**src/rtl/bus_pkg.sv**
```systemverilog
// Shared bus definitions for the pipeline memory stage and the Avalon-style data bus.
package bus_pkg;
  localparam int DATA_W  = 16;
  localparam int ADDR_W  = 16;
  localparam int DEV_MSB = 15;
  localparam int DEV_LSB = 12;

  localparam logic [3:0] DEV_MEM = 4'h0;
  localparam logic [3:0] DEV_FP  = 4'h1;

  localparam logic [DATA_W-1:0] ERR_DATA = 16'hDEAD;

  typedef enum logic [1:0] {IDLE, REQ, RDWAIT} state_e;
endpackage

```
**src/rtl/mem_access_unit.sv**
```systemverilog
// Single-outstanding bus master between the pipeline memory stage and the data bus.
// Optional Waitreq watchdog enabled by defining MEM_TIMEOUT_EN.
module mem_access_unit
  import bus_pkg::*;
#(
  parameter int READ_LATENCY   = 1,
  parameter int NUM_DEVICES    = 2,
  parameter int TIMEOUT_CYCLES = 64
) (
  input  logic              Clock,
  input  logic              Resetn,
  input  logic              MemRead,
  input  logic              MemWrite,
  input  logic [ADDR_W-1:0] Addr,
  input  logic [DATA_W-1:0] StoreData,
  input  logic [2:0]        DestReg,
  output logic              Stall,
  output logic              LoadValid,
  output logic [DATA_W-1:0] LoadData,
  output logic [2:0]        LoadDest,
  output logic              BusErr,
  output logic              ReadData,
  output logic              WriteData,
  output logic [ADDR_W-1:0] DataAddr,
  output logic [DATA_W-1:0] BusIn,
  input  logic [DATA_W-1:0] BusOut,
  input  logic              Waitreq
);
  localparam int          CNT_W   = (READ_LATENCY > 1) ? $clog2(READ_LATENCY) : 1;
  localparam logic [4:0]  DEV_LIM = 5'(NUM_DEVICES);

  state_e              state_q, state_d;
  logic                is_rd_q, is_rd_d, unmapped_q, unmapped_d;
  logic                rd_q, rd_d, wr_q, wr_d, stall_q, stall_d, lv_q, lv_d;
  logic [ADDR_W-1:0]   addr_q, addr_d;
  logic [DATA_W-1:0]   bin_q, bin_d, ld_q, ld_d;
  logic [2:0]          dest_q, dest_d, ldest_q, ldest_d;
  logic [CNT_W-1:0]    cnt_q, cnt_d;
`ifdef MEM_TIMEOUT_EN
  localparam int       WD_W = $clog2(TIMEOUT_CYCLES + 1);
  logic [WD_W-1:0]     wd_q, wd_d;
  logic                berr_q, berr_d;
`endif

  always_comb begin
    state_d    = state_q;
    is_rd_d    = is_rd_q;
    unmapped_d = unmapped_q;
    rd_d       = rd_q;
    wr_d       = wr_q;
    stall_d    = stall_q;
    lv_d       = 1'b0;
    addr_d     = addr_q;
    bin_d      = bin_q;
    ld_d       = ld_q;
    dest_d     = dest_q;
    ldest_d    = ldest_q;
    cnt_d      = cnt_q;
`ifdef MEM_TIMEOUT_EN
    wd_d       = wd_q;
    berr_d     = berr_q;
`endif
    unique case (state_q)
      IDLE: if (MemRead || MemWrite) begin
        // Read wins a simultaneous read/write; unmapped targets never see a strobe.
        state_d    = REQ;
        is_rd_d    = MemRead;
        unmapped_d = !({1'b0, Addr[DEV_MSB:DEV_LSB]} < DEV_LIM);
        rd_d       = MemRead && !unmapped_d;
        wr_d       = !MemRead && !unmapped_d;
        stall_d    = 1'b1;
        addr_d     = Addr;
        bin_d      = MemRead ? '0 : StoreData;
        dest_d     = DestReg;
`ifdef MEM_TIMEOUT_EN
        wd_d       = '0;
`endif
      end
      REQ: begin
        if (unmapped_q || !Waitreq) begin
          rd_d = 1'b0;
          wr_d = 1'b0;
          if (is_rd_q) begin
            state_d = RDWAIT;
            cnt_d   = CNT_W'(READ_LATENCY - 1);
          end else begin
            state_d = IDLE;
            stall_d = 1'b0;
          end
        end
`ifdef MEM_TIMEOUT_EN
        else if (wd_q == WD_W'(TIMEOUT_CYCLES - 1)) begin
          rd_d    = 1'b0;
          wr_d    = 1'b0;
          berr_d  = 1'b1;
          state_d = IDLE;
          stall_d = 1'b0;
          if (is_rd_q) begin
            lv_d    = 1'b1;
            ld_d    = ERR_DATA;
            ldest_d = dest_q;
          end
        end else begin
          wd_d = wd_q + 1'b1;
        end
`endif
      end
      RDWAIT: begin
        if (cnt_q != '0) begin
          cnt_d = cnt_q - 1'b1;
        end else begin
          lv_d    = 1'b1;
          ld_d    = unmapped_q ? '0 : BusOut;
          ldest_d = dest_q;
          state_d = IDLE;
          stall_d = 1'b0;
        end
      end
      default: state_d = IDLE;
    endcase
  end

  always_ff @(posedge Clock or negedge Resetn) begin
    if (!Resetn) begin
      state_q    <= IDLE;
      is_rd_q    <= 1'b0;
      unmapped_q <= 1'b0;
      rd_q       <= 1'b0;
      wr_q       <= 1'b0;
      stall_q    <= 1'b0;
      lv_q       <= 1'b0;
      addr_q     <= '0;
      bin_q      <= '0;
      ld_q       <= '0;
      dest_q     <= '0;
      ldest_q    <= '0;
      cnt_q      <= '0;
`ifdef MEM_TIMEOUT_EN
      wd_q       <= '0;
      berr_q     <= 1'b0;
`endif
    end else begin
      state_q    <= state_d;
      is_rd_q    <= is_rd_d;
      unmapped_q <= unmapped_d;
      rd_q       <= rd_d;
      wr_q       <= wr_d;
      stall_q    <= stall_d;
      lv_q       <= lv_d;
      addr_q     <= addr_d;
      bin_q      <= bin_d;
      ld_q       <= ld_d;
      dest_q     <= dest_d;
      ldest_q    <= ldest_d;
      cnt_q      <= cnt_d;
`ifdef MEM_TIMEOUT_EN
      wd_q       <= wd_d;
      berr_q     <= berr_d;
`endif
    end
  end

  assign Stall     = stall_q;
  assign LoadValid = lv_q;
  assign LoadData  = ld_q;
  assign LoadDest  = ldest_q;
  assign ReadData  = rd_q;
  assign WriteData = wr_q;
  assign DataAddr  = addr_q;
  assign BusIn     = bin_q;
`ifdef MEM_TIMEOUT_EN
  assign BusErr    = berr_q;
`else
  assign BusErr    = 1'b0;
`endif
endmodule

```
**config.mk**
```make
export PLATFORM = ihp-sg13g2
export DESIGN_NAME = mem_access_unit
export DESIGN_NICKNAME = d
export VERILOG_FILES = /design/src/rtl/bus_pkg.sv /design/src/rtl/mem_access_unit.sv
export SDC_FILE = /design/constraint.sdc
export NUM_CORES = 1
export LEC_CHECK = 0
export BUFFER_PORTS_ARGS = -buffer_cell sg13g2_buf_2
export CORE_ASPECT_RATIO = 0.8
export CORE_UTILIZATION = 53
export DETAILED_ROUTE_END_ITERATION = 12
export GPL_TIMING_DRIVEN = 0
export PLACE_DENSITY = 0.95
export SETUP_SLACK_MARGIN = 0.02
export SYNTH_ARGS = -nofsm -noshare
export SYNTH_HDL_FRONTEND = slang
export SYNTH_SLANG_ARGS = --single-unit
```
**constraint.sdc**
```tcl
create_clock -name Clock -period 1.7 [get_ports Clock]
set_clock_uncertainty 0.2 [all_clocks]
set_input_delay 0.34 -clock Clock [delete_from_list [all_inputs] [get_ports Clock]]
set_output_delay 0.34 -clock Clock [all_outputs]
set_load 0.02 [all_outputs]
```
== Word-level counts from Yosys, hierarchy flattened ==
Cells that the tools add are included.

* Output and inout bits: 56
* Word-level logic and storage cells: 63
* Input bits: 56
* Bits in registers: 63

* Reductions and logical operators: 17
* Eq/ne operators: 7
* Bitwise logic cells: 1
* Add/sub/neg operators: 1
* Mux-type cells: 23
* Magnitude comparators: 1

{| class="wikitable"
|+ Operators with widths
! cell !! number
|-
| two-way mux 16 bit || 2
|-
| two-way mux 1 bit || 12
|-
| inequality test 2 bit (second input constant) || 5
|-
| AND reduction 3 bit || 3
|-
| two-way mux 2 bit || 4
|-
| case mux 1 bit (2 select lines) || 3
|-
| case mux 2 bit (3 select lines) || 1
|-
| AND reduction 5 bit || 1
|-
| < comparator 4 x 2 -> 1 bit (second input constant) || 1
|-
| AND reduction 2 bit || 2
|-
| nonzero test 2 bit || 2
|-
| zero test 1 bit || 3
|-
| case mux 1 bit (3 select lines) || 1
|-
| nonzero test 3 bit || 1
|-
| equality test 2 x 1 -> 1 bit (second input constant) || 1
|-
| equality test 2 bit (second input constant) || 1
|-
| logical AND 1 bit || 2
|-
| zero test 2 bit || 1
|-
| logical OR 1 bit || 2
|-
| inverter 1 bit || 1
|-
| subtractor 1 bit (second input constant) || 1
|}

== Longest topological paths before layout ==
Gate-level depths: netlist (run 1).

* Depth after elaboration: 4
* Depth in mapped cells: 6
* Depth with buffers taken out: 3

== Worst setup path before layout (run 1) ==
OpenSTA, ideal clock, no wires.

* Kind: input to register
* Start point: in MemWrite
* End point: reg unmapped_q
* Required time: 1.378 ns
* Data arrival time: 0.912 ns
* Setup time: 0.122 ns
* Buffers on the path: 3
* Stages: 6
* Setup slack: 0.466 ns
* Cells stage by stage: buf_8 > or2_1 > and2_1 > buf_8 > buf_16 > mux2_1

* Cells in the longest elaborated chain, start to end: 2

{| class="wikitable"
|+ Ends and longest elaborated chain
! what !! line !! source
|-
| start: declaration || mem_access_unit.sv:13 || <nowiki>input logic MemWrite,</nowiki>
|-
| logical OR 1 bit || mem_access_unit.sv:64 || <nowiki>IDLE: if (MemRead || MemWrite) begin</nowiki>
|-
| AND reduction 2 bit (no line) || - ||
|-
| end signal: assignment || mem_access_unit.sv:145 || <nowiki>unmapped_q <= unmapped_d;</nowiki>
|-
| end: declaration || mem_access_unit.sv:33 || <nowiki>logic is_rd_q, is_rd_d, unmapped_q, unmapped_d;</nowiki>
|}

Every way passes these cells.
A chain may end at the register's enable or synchronous reset.

== Worst setup path after layout (run 1) ==
Same ends and word-level chain as after synthesis.

==> results.sh, run 1 <==
export IMPL_outcome="finished with violations"
export IMPL_violations="fanout limit"
export IMPL_fin_cells=423
export IMPL_drt_wl_total_mm=13.81
export IMPL_crit_path_cell_trace="buf_8 -> buf_1 -> or2_1 -> and2_1 -> buf_8 -> buf_2 -> buf_16 -> buf_1 -> mux2_1"
export IMPL_drv_fanout=1
export IMPL_yosysTopAreaCell="dfrbpq_1"
export IMPL_cp_end_kind="register"
export IMPL_timing_fmax_ghz=0.6053
export IMPL_cts_tree="done"
export IMPL_p_leak_nw=182.3
export IMPL_period_needed_ns=1.652
export IMPL_clkTransAtPathRegs_ns=0.03
export IMPL_finish_utilization_pct=80.58
export IMPL_cp_arrival_ns=1.66
export IMPL_clockBufferDepth=2
export IMPL_rr_worst_depth=7
export IMPL_slew_headroom_pct=89.58
export IMPL_rows=22
export IMPL_nNetsFinal=479
export IMPL_routedWlPerCell_microns=32.64
export IMPL_drtIter0Drc=227
export IMPL_num_vias=2533
export IMPL_antenna_found_initial=0
export IMPL_num_io_pins=112
export IMPL_start_util_pct=54.28
export IMPL_vias_per_cell=5.988
export IMPL_synthDistinctLibCells=23
export IMPL_cp_required_ns=1.71
export IMPL_yosys_warnings=1
export IMPL_p_per_area_nw_per_um2=879.8
export IMPL_chipWidth_microns=141.0
export IMPL_r2r_start="state_q[0]$_DFFE_PN0P_"
export IMPL_hp_start="Addr[1]"
export IMPL_gp_congestion=0.5572
export IMPL_synth_seq_cells=62
export IMPL_grt_util_all_layers_pct=10.71
export IMPL_holdPathStages=2
export IMPL_clockRootBuffer="buf_4"
export IMPL_grt_pass1_wl_mm=19.22
export IMPL_cpPeakStageDelay_ns=0.22
export IMPL_setup_violations=0
export IMPL_synth_area_leaders="dfrbpq_1, mux2_1, o21ai_1, nand4_1, nand2b_1"
export IMPL_syn_nets=281
export IMPL_drc=0
export IMPL_dp_cells=359
export IMPL_crit_buf_inv=6
export IMPL_synth_yosys_seq_area_share_pct=63.72
export IMPL_rr_endpoint="unmapped_q$_DFFE_PN0P_"
export IMPL_final_common_cell="buf_2"
export IMPL_syn_avg_cell_area_sq_um=21.18
export IMPL_cts_setup_buffers=0
export IMPL_hpwl_mm=8.415
export IMPL_first_pass_iters=4
export IMPL_critPathTopFamily="buffers and inverters"
export IMPL_whs_endpoint="DataAddr[1]$_DFFE_PN0P_"
export IMPL_timing_worst_setup_path_type="in -> reg"
export IMPL_port_buffers=109
export IMPL_insertion_delay_ns=0.33
export IMPL_n_antenna_cell=0
export IMPL_regArea_sq_um=3037
export IMPL_antenna_left=0
export IMPL_grt_overflow=0
export IMPL_n_tap_cell=0
export IMPL_layout_drive_gt1_share_pct=32.39
export IMPL_syn_to_final_growth_pct=48.46
export IMPL_r2r_slack_ns=0.11
export IMPL_critPathSlowestCell="buf_1"
export IMPL_final_cell_mix="buf_2, dfrbpq_1, dlygate4sd3_1, o21ai_1, buf_1"
export IMPL_core_area_sq_um=8782
export IMPL_numClockSinks=62
export IMPL_syn_cell_area_sq_um=4766
export IMPL_grt_max_degree=17
export IMPL_synth_top_area_share_pct=63.72
export IMPL_rsz0062_at_grt="no"
export IMPL_grt_pass1_vias=2524
export IMPL_slew_viol_final=0
export IMPL_cap_violations=0
export IMPL_worstMarginPinSlew_ns=0.2614
export IMPL_fp_dieArea_sq_um=16900
export IMPL_multi_input_area_sq_um=1374
export IMPL_ys_flop_type="dfrbpq_1"
export IMPL_fp_dieH_microns=119.8
export IMPL_num_fill_cells=296
export IMPL_numCtsBuffers=17
export IMPL_hold_violations=0
export IMPL_startpoint_type="input pin"
export IMPL_ir_drop_mv=8.323
export IMPL_htree_levels=4
export IMPL_path_max_fanout=8
export IMPL_syn_inst=225
export IMPL_finalCritPeriodShare_pct=97.18
export IMPL_hold_path_class="in -> reg"
[layer usage]
layer   GRT usage [%]  part of all wire, %  wire length, microns
Metal2          27.93                   52                  7222
Metal3          15.94                   42                  5761
Metal4         0.5615                  5.8                   799
Metal5              0                 0.17                    24
[metrics by stage]
stage | setup WS, ns | instance area, sq um | hold WS (ns) | setup TNS (ns) | total power [mW]
after floorplan | 0.4660 | 4766 | 0.06904 | 0 | 4.158
after global placement | 0.1855 | 5755 | 0.06970 | 0 | 4.758
after detailed placement | -0.3711 | 5937 | 0.07721 | -7.501 | 4.911
after CTS | 0.1104 | 6995 | 0.0003682 | 0 | 6.081
after global routing | 0.01530 | 7076 | -0.0003300 | 0 | 6.466
final | 0.04792 | 7076 | 0.01575 | 0 | 6.225
[logic make-up after synthesis]
kind of cell	Yosys count	share of synthesized area (%)
DFF	62	63.72
and+or+nand+nor	64	12.26
other	1	0.1523
AOI/OAI and AO/OA	38	7.422
buffers and inverters	36	7.309
muxes	24	9.136
[cell type report]
type / count / share of cell area [%]
clock inverter: 2 / 0.1538
buffer: 16 / 3.385
multi-input combinational: 126 / 19.41
tie: 1 / 0.1026
timing repair buffer: 179 / 26.95
inverter: 20 / 1.538
clock buffer: 17 / 5.538
sequential: 62 / 42.92
[how the worst max path moves through the flow]
stage	end	cells after the start	slack, ns	startpoint
6_report	unmapped_q$_DFFE_PN0P_	9	0.05	MemWrite
5_1_grt	DataAddr[8]$_DFFE_PN0P_	9	0.02	MemWrite
4_1_cts	DataAddr[5]$_DFFE_PN0P_	9	0.11	MemWrite
3_5_place_dp	DataAddr[3]$_DFFE_PN0P_	9	-0.37	MemWrite
3_3_place_gp	DataAddr[10]$_DFFE_PN0P_	1	0.19	Resetn
2_1_floorplan	unmapped_q$_DFFE_PN0P_	6	0.47	MemWrite
[Yosys cell counts, types with 2 or more instances]
cell type / number
nor2b_1: 2
nand2b_1: 19
inv_1: 20
mux2_1: 24
nor3_1: 4
buf_1: 7
o21ai_1: 32
buf_16: 2
nand4_1: 16
buf_2: 4
buf_8: 2
a21oi_1: 3
nand2_1: 18
a21o_1: 2
dfrbpq_1: 62
[sequential cells by signal (all words and copies together), names as in the netlist]
| signal | count |
|---|---|
| state_q | 2 |
| WriteData | 1 |
| unmapped_q | 1 |
| ReadData | 1 |
| LoadValid | 1 |
| is_rd_q | 1 |
| BusIn | 16 |
| DataAddr | 16 |
| dest_q | 3 |
| LoadData | 16 |
| Stall | 1 |
| LoadDest | 3 |
[power breakdown]
| part | internal (mW) | switching, mW | total, mW |
|---|---|---|---|
| logic | 0.958 | 1.06 | 2.02 |
| clock network | 0.711 | 0.444 | 1.16 |
| registers | 2.81 | 0.242 | 3.05 |
[timing repair]
action / 4_1_cts / 5_1_grt
setup endpoints to repair: 10 / 0
hold endpoints to repair: 40 / 5
hold buffers: 40 / 5
gates resized for setup: 1 / 0
Note: power is estimated with default switching activity, not from simulation.
==> run 2: changes to the inputs <==
Settings changed: CORE_UTILIZATION 53 to 49, PLACE_DENSITY 0.95 to 0.89.
Clock period 1.7 ns to 1.8 ns, I/O delays scaled along.
==> run 2 against run 1 <==
  * The flow still finishes with violations (fanout limit)
  * Sequential share of layout area grew 2.6 points
  * Utilization shrank 7.6 points
  * Combinational power shrank 9.9%
  * Critical path type unchanged
==> results.sh, run 2 (synthesis results as in run 1) <==
export IMPL_crit_start="MemWrite"
export IMPL_grt_util_all_layers_pct=8.515
export IMPL_worst_slack_ns=0.1393
export IMPL_gp_congestion=0.5641
export IMPL_drt_wl_total_mm=11.91
export IMPL_fin_cells=398
export IMPL_period_needed_ns=1.661
export IMPL_crit_end="DataAddr[8]$_DFFE_PN0P_"
export IMPL_final_cell_mix="buf_2, dfrbpq_1, o21ai_1, buf_1, mux2_1"
export IMPL_routedWlPerCell_microns=29.91
export IMPL_cap_violations=0
export IMPL_p_per_area_nw_per_um2=859.5
export IMPL_finish_utilization_pct=72.95
export IMPL_cts_setup_buffers=0
export IMPL_first_pass_iters=4
export IMPL_cp_required_ns=1.81
export IMPL_holdWs_ns=0.01244
export IMPL_syn_to_final_growth_pct=39.89
export IMPL_grt_pass1_wl_mm=16.73
export IMPL_antenna_found_initial=0
export IMPL_cp_end_kind="register"
export IMPL_rr_endpoint="DataAddr[8]$_DFFE_PN0P_"
export IMPL_drv_fanout=1
export IMPL_clockRootBuffer="buf_4"
export IMPL_rows=22
export IMPL_vias_per_cell=5.809
export IMPL_slew_headroom_pct=90.01
export IMPL_cpPeakStageDelay_ns=0.22
export IMPL_cp_arrival_ns=1.67
export IMPL_drc=0
export IMPL_hold_path_class="in -> reg"
export IMPL_rsz0062_at_grt="no"
export IMPL_violations="fanout limit"
export IMPL_p_leak_nw=212.7
export IMPL_cts_tree="done"
export IMPL_worstMarginPinSlew_ns=0.2504
export IMPL_hpwl_mm=8.453
export IMPL_r2r_start="state_q[0]$_DFFE_PN0P_"
export IMPL_fp_dieArea_sq_um=17900
export IMPL_slew_viol_final=0
export IMPL_setup_tns_ns=0
export IMPL_n_antenna_cell=0
export IMPL_num_vias=2312
export IMPL_num_io_pins=112
export IMPL_grt_max_degree=17
export IMPL_timing_fmax_ghz=0.6021
export IMPL_clkTransAtPathRegs_ns=0.03
export IMPL_crit_buf_inv=6
export IMPL_place_worst_setup_slack_ns=-0.3158
export IMPL_hold_violations=0
export IMPL_path_depth=9
export IMPL_layout_drive_gt1_share_pct=34.42
export IMPL_fp_dieH_microns=123.2
export IMPL_timing_worst_setup_path_type="in -> reg"
export IMPL_chipWidth_microns=145.3
export IMPL_nNetsFinal=454
export IMPL_n_tap_cell=0
export IMPL_dp_cells=359
export IMPL_htree_levels=4
export IMPL_numClockSinks=62
export IMPL_critPathSlowestCell="buf_1"
export IMPL_core_area_sq_um=9141
export IMPL_critPathTopFamily="buffers and inverters"
export IMPL_setup_violations=0
export IMPL_crit_path_cell_trace="buf_8 -> buf_1 -> or2_1 -> and2_1 -> buf_8 -> buf_2 -> buf_16 -> buf_1 -> mux2_1"
export IMPL_numCtsBuffers=17
export IMPL_ir_drop_mv=10.61
export IMPL_grt_pass1_vias=2319
export IMPL_num_fill_cells=388
export IMPL_antenna_left=0
export IMPL_finalCritPeriodShare_pct=92.26
export IMPL_startpoint_type="input pin"
export IMPL_outcome="finished with violations"
export IMPL_grt_overflow=0
export IMPL_drtIter0Drc=175
export IMPL_clockBufferDepth=2
export IMPL_port_buffers=109
export IMPL_path_max_fanout=8
export IMPL_r2r_slack_ns=0.22
export IMPL_start_util_pct=52.14
export IMPL_final_common_cell="buf_2"
export IMPL_rr_worst_depth=7
export IMPL_insertion_delay_ns=0.33
run 2: changes by cell type in the layout (fill, tap and decap cells not counted):
| cell | before | now |
|---|---|---|
| dlygate4sd3_1 | 45 | 20 |
run 2: worst min path at each step:
stage / from / to / slack (ns) / depth (start not counted)
after global placement: LoadData[4]$_DFFE_PN0P_ / LoadData[4]$_DFFE_PN0P_ / 0.07 / 2
final: StoreData[12] / BusIn[12]$_DFFE_PN0P_ / 0.01 / 3
after CTS: StoreData[10] / BusIn[10]$_DFFE_PN0P_ / 0.0005 / 3
after floorplan: is_rd_q$_DFFE_PN0P_ / state_q[1]$_DFFE_PN0P_ / 0.07 / 2
after global routing: Addr[4] / DataAddr[4]$_DFFE_PN0P_ / -0.002 / 2
after detailed placement: LoadData[2]$_DFFE_PN0P_ / LoadData[2]$_DFFE_PN0P_ / 0.08 / 2
run 2: layout make-up:
class | count | area, sq um | share of cell area, %
inverters | 20 | 108.9 | 1.633
plain buffers | 16 | 239.5 | 3.592
multi-input cells | 126 | 1374 | 20.60
repair buffers | 154 | 1499 | 22.48
tie cells | 1 | 7.258 | 0.1088
clock buffers | 17 | 391.9 | 5.878
clock inverters | 2 | 10.89 | 0.1633
flip-flops and latches | 62 | 3037 | 45.55
run 2: metal layers:
layer | vias to the layer above | wire length [microns] | track usage (%)
Metal5 | - | 0 | 0
Metal4 | 0 | 501 | 0
Metal3 | 88 | 5281 | 13.68
Metal2 | 1063 | 6122 | 21.31
Metal1 | 1161 | - | -
run 2: repair_timing:
item                                    in CTS  in global routing
hold endpoints to repair                    11                  9
endpoints found under the setup margin       0                 10
resized for setup                            0                  1
hold buffers                                11                  9
run 2: power breakdown:
part	internal (mW)	total [mW]	switching, mW
combinational	0.875	1.82	0.946
sequential	2.65	2.86	0.210
clock	0.671	1.05	0.374
run 2: metrics by stage:
step	instance area (sq um)	power, mW
2_1_floorplan	4766	3.927
3_3_place_gp	5755	4.506
3_5_place_dp	5937	4.643
4_1_cts	6519	5.711
5_1_grt	6668	5.969
6_report	6668	5.731
run 2: worst reg2reg max path, stage by stage (launching register included):
cell and delay [ns]:
dfrbpq_1 0.24, nor2_2 0.09, and2_1 0.12, buf_8 0.08, buf_2 0.18, buf_16 0.12
buf_1 0.22, mux2_1 0.22
==> run 3: changes to the inputs <==
Settings changed: CORE_UTILIZATION 49 to 50, CTS_BUF_LIST set to sg13g2_buf_8, PLACE_DENSITY 0.89 to 0.9.
==> run 3 against run 2 <==
  * The flow still finishes with violations (fanout limit)
  * Sequential share of layout area up 2.3 points
  * Clock power about the same
  * Worst hold slack better by 0.071 ns
  * Critical endpoint is now DataAddr[11]$_DFFE_PN0P_
  * Largest cell class unchanged
  * Highest routed layer unchanged
==> results.sh, run 3 (synthesis results as in run 1) <==
export IMPL_grt_util_all_layers_pct=8.369
export IMPL_n_antenna_cell=0
export IMPL_ir_drop_mv=8.578
export IMPL_num_fill_cells=412
export IMPL_drtIter0Drc=106
export IMPL_finish_utilization_pct=70.41
export IMPL_grt_max_degree=17
export IMPL_critPathSlowestCell="mux2_1"
export IMPL_setup_tns_ns=0
export IMPL_worstMarginPinSlew_ns=0.2296
export IMPL_layout_drive_gt1_share_pct=36.51
export IMPL_placed_area_sq_um=5937
export IMPL_start_util_pct=52.84
export IMPL_period_needed_ns=1.707
export IMPL_final_common_cell="buf_2"
export IMPL_insertion_delay_ns=0.22
export IMPL_holdBufCountCts=0
export IMPL_path_max_fanout=8
export IMPL_vias_per_cell=5.579
export IMPL_routedWlPerCell_microns=28.25
export IMPL_clkTransAtPathRegs_ns=0.03
export IMPL_cpPeakStageDelay_ns=0.20
export IMPL_final_cell_area_sq_um=6352
export IMPL_antenna_left=0
export IMPL_crit_path_cell_trace="buf_8 -> buf_1 -> or2_1 -> and2_1 -> buf_8 -> buf_2 -> buf_16 -> buf_1 -> mux2_1"
export IMPL_grt_pass1_vias=2259
export IMPL_timing_fmax_ghz=0.5858
export IMPL_fp_dieArea_sq_um=17640
export IMPL_hold_violations=0
export IMPL_cts_setup_buffers=0
export IMPL_startpoint_type="input pin"
export IMPL_fp_dieH_microns=122.3
export IMPL_cp_required_ns=1.70
export IMPL_hpwl_mm=8.605
export IMPL_numClockSinks=62
export IMPL_chipWidth_microns=144.2
export IMPL_n_tap_cell=0
export IMPL_fin_cells=378
export IMPL_critPathTopFamily="buffers and inverters"
export IMPL_wl_metal2_mm=5.585
export IMPL_outcome="finished with violations"
export IMPL_num_vias=2109
export IMPL_p_per_area_nw_per_um2=894.9
export IMPL_slew_headroom_pct=90.84
export IMPL_drt_wl_total_mm=10.68
export IMPL_num_io_pins=112
export IMPL_nNetsFinal=434
export IMPL_cts_tree="done"
export IMPL_clockBufferDepth=2
export IMPL_core_area_sq_um=9021
export IMPL_slew_viol_final=0
export IMPL_crit_buf_inv=6
export IMPL_gp_congestion=0.5655
export IMPL_setup_violations=0
export IMPL_drv_fanout=1
export IMPL_cp_end_kind="register"
export IMPL_finalCritPeriodShare_pct=94.83
export IMPL_timing_worst_setup_path_type="in -> reg"
export IMPL_antenna_found_initial=0
export IMPL_grt_pass1_wl_mm=15.97
export IMPL_numCtsBuffers=17
export IMPL_metal3_wirelength_mm=4.952
export IMPL_htree_levels=4
export IMPL_first_pass_iters=4
export IMPL_rsz0062_at_grt="no"
export IMPL_drc=0
export IMPL_grt_overflow=0
export IMPL_wl_metal4_microns=141
export IMPL_rows=22
export IMPL_final_cell_mix="buf_2, dfrbpq_1, o21ai_1, buf_1, mux2_1"
export IMPL_port_buffers=109
export IMPL_hold_path_class="reg -> reg"
export IMPL_violations="fanout limit"
export IMPL_syn_to_final_growth_pct=33.27
export IMPL_cp_arrival_ns=1.61
export IMPL_clockRootBuffer="buf_8"
export IMPL_cap_violations=0
export IMPL_dp_cells=359
export IMPL_p_leak_nw=216.2
run 3: cell count changes in the layout (fill, tap and decap cells not counted):
cell | before | now
buf_4 | 2 | 1
buf_8 | 18 | 19
buf_1 | 31 | 30
dlygate4sd3_1 | 20 | 0
buf_2 | 114 | 115
run 3: metrics by stage:
stage / worst slack, ns / hold WS, ns / power, mW
2_1_floorplan: 0.5460 / 0.06904 / 3.927
3_3_place_gp: 0.2502 / 0.06958 / 4.497
3_5_place_dp: -0.3203 / 0.07641 / 4.648
4_1_cts: 0.06116 / 0.08372 / 5.725
5_1_grt: 0.03297 / 0.09671 / 5.930
6_report: 0.09299 / 0.08308 / 5.685
run 3: final timing paths:
| check | cells after the start | endpoint | start | slack, ns |
|---|---|---|---|---|
| min in group asynchronous | 3 | WriteData$_DFFE_PN0P_ | Resetn | 0.45 |
| hold reg to reg | 2 | LoadData[11]$_DFFE_PN0P_ | LoadData[11]$_DFFE_PN0P_ | 0.08 |
| hold / removal | 2 | LoadData[11]$_DFFE_PN0P_ | LoadData[11]$_DFFE_PN0P_ | 0.08 |
| setup reg to reg | 7 | DataAddr[11]$_DFFE_PN0P_ | state_q[0]$_DFFE_PN0P_ | 0.29 |
| max in group asynchronous | 5 | LoadDest[2]$_DFFE_PN0P_ | Resetn | 0.39 |
| setup / recovery | 9 | DataAddr[11]$_DFFE_PN0P_ | MemWrite | 0.09 |
run 3: cell type report:
class	count	area (sq um)	area share, %
inverters	20	108.9	1.714
flip-flops and latches	62	3037	47.82
multi-input cells	126	1374	21.62
clock buffers	17	401.0	6.312
repair buffers	134	1174	18.48
tie cells	1	7.258	0.1143
clock inverters	2	10.89	0.1714
plain buffers	16	239.5	3.770
run 3: worst reg2reg max path, stage delays in order, from the launching register on:
cell and delay, ns:
dfrbpq_1 0.23, nor2_2 0.09, and2_1 0.11, buf_8 0.08, buf_2 0.18, buf_16 0.12, buf_1 0.18, mux2_1 0.20
run 3: repair_timing:
item,in CTS,in global routing
resized for setup,1,1
endpoints found under the setup margin,11,8
endpoints found under the hold margin,0,0
run 3: per-layer routing:
| metal | global-route usage, % | part of all wire, % |
|---|---|---|
| Metal2 | 21.14 | 52 |
| Metal4 | 0.08333 | 1.3 |
| Metal5 | 0 | 0 |
| Metal3 | 13.47 | 46 |
run 3: power breakdown:
part / switching (mW) / internal (mW)
logic: 0.911 / 0.854
registers: 0.197 / 2.66
clock network: 0.378 / 0.688
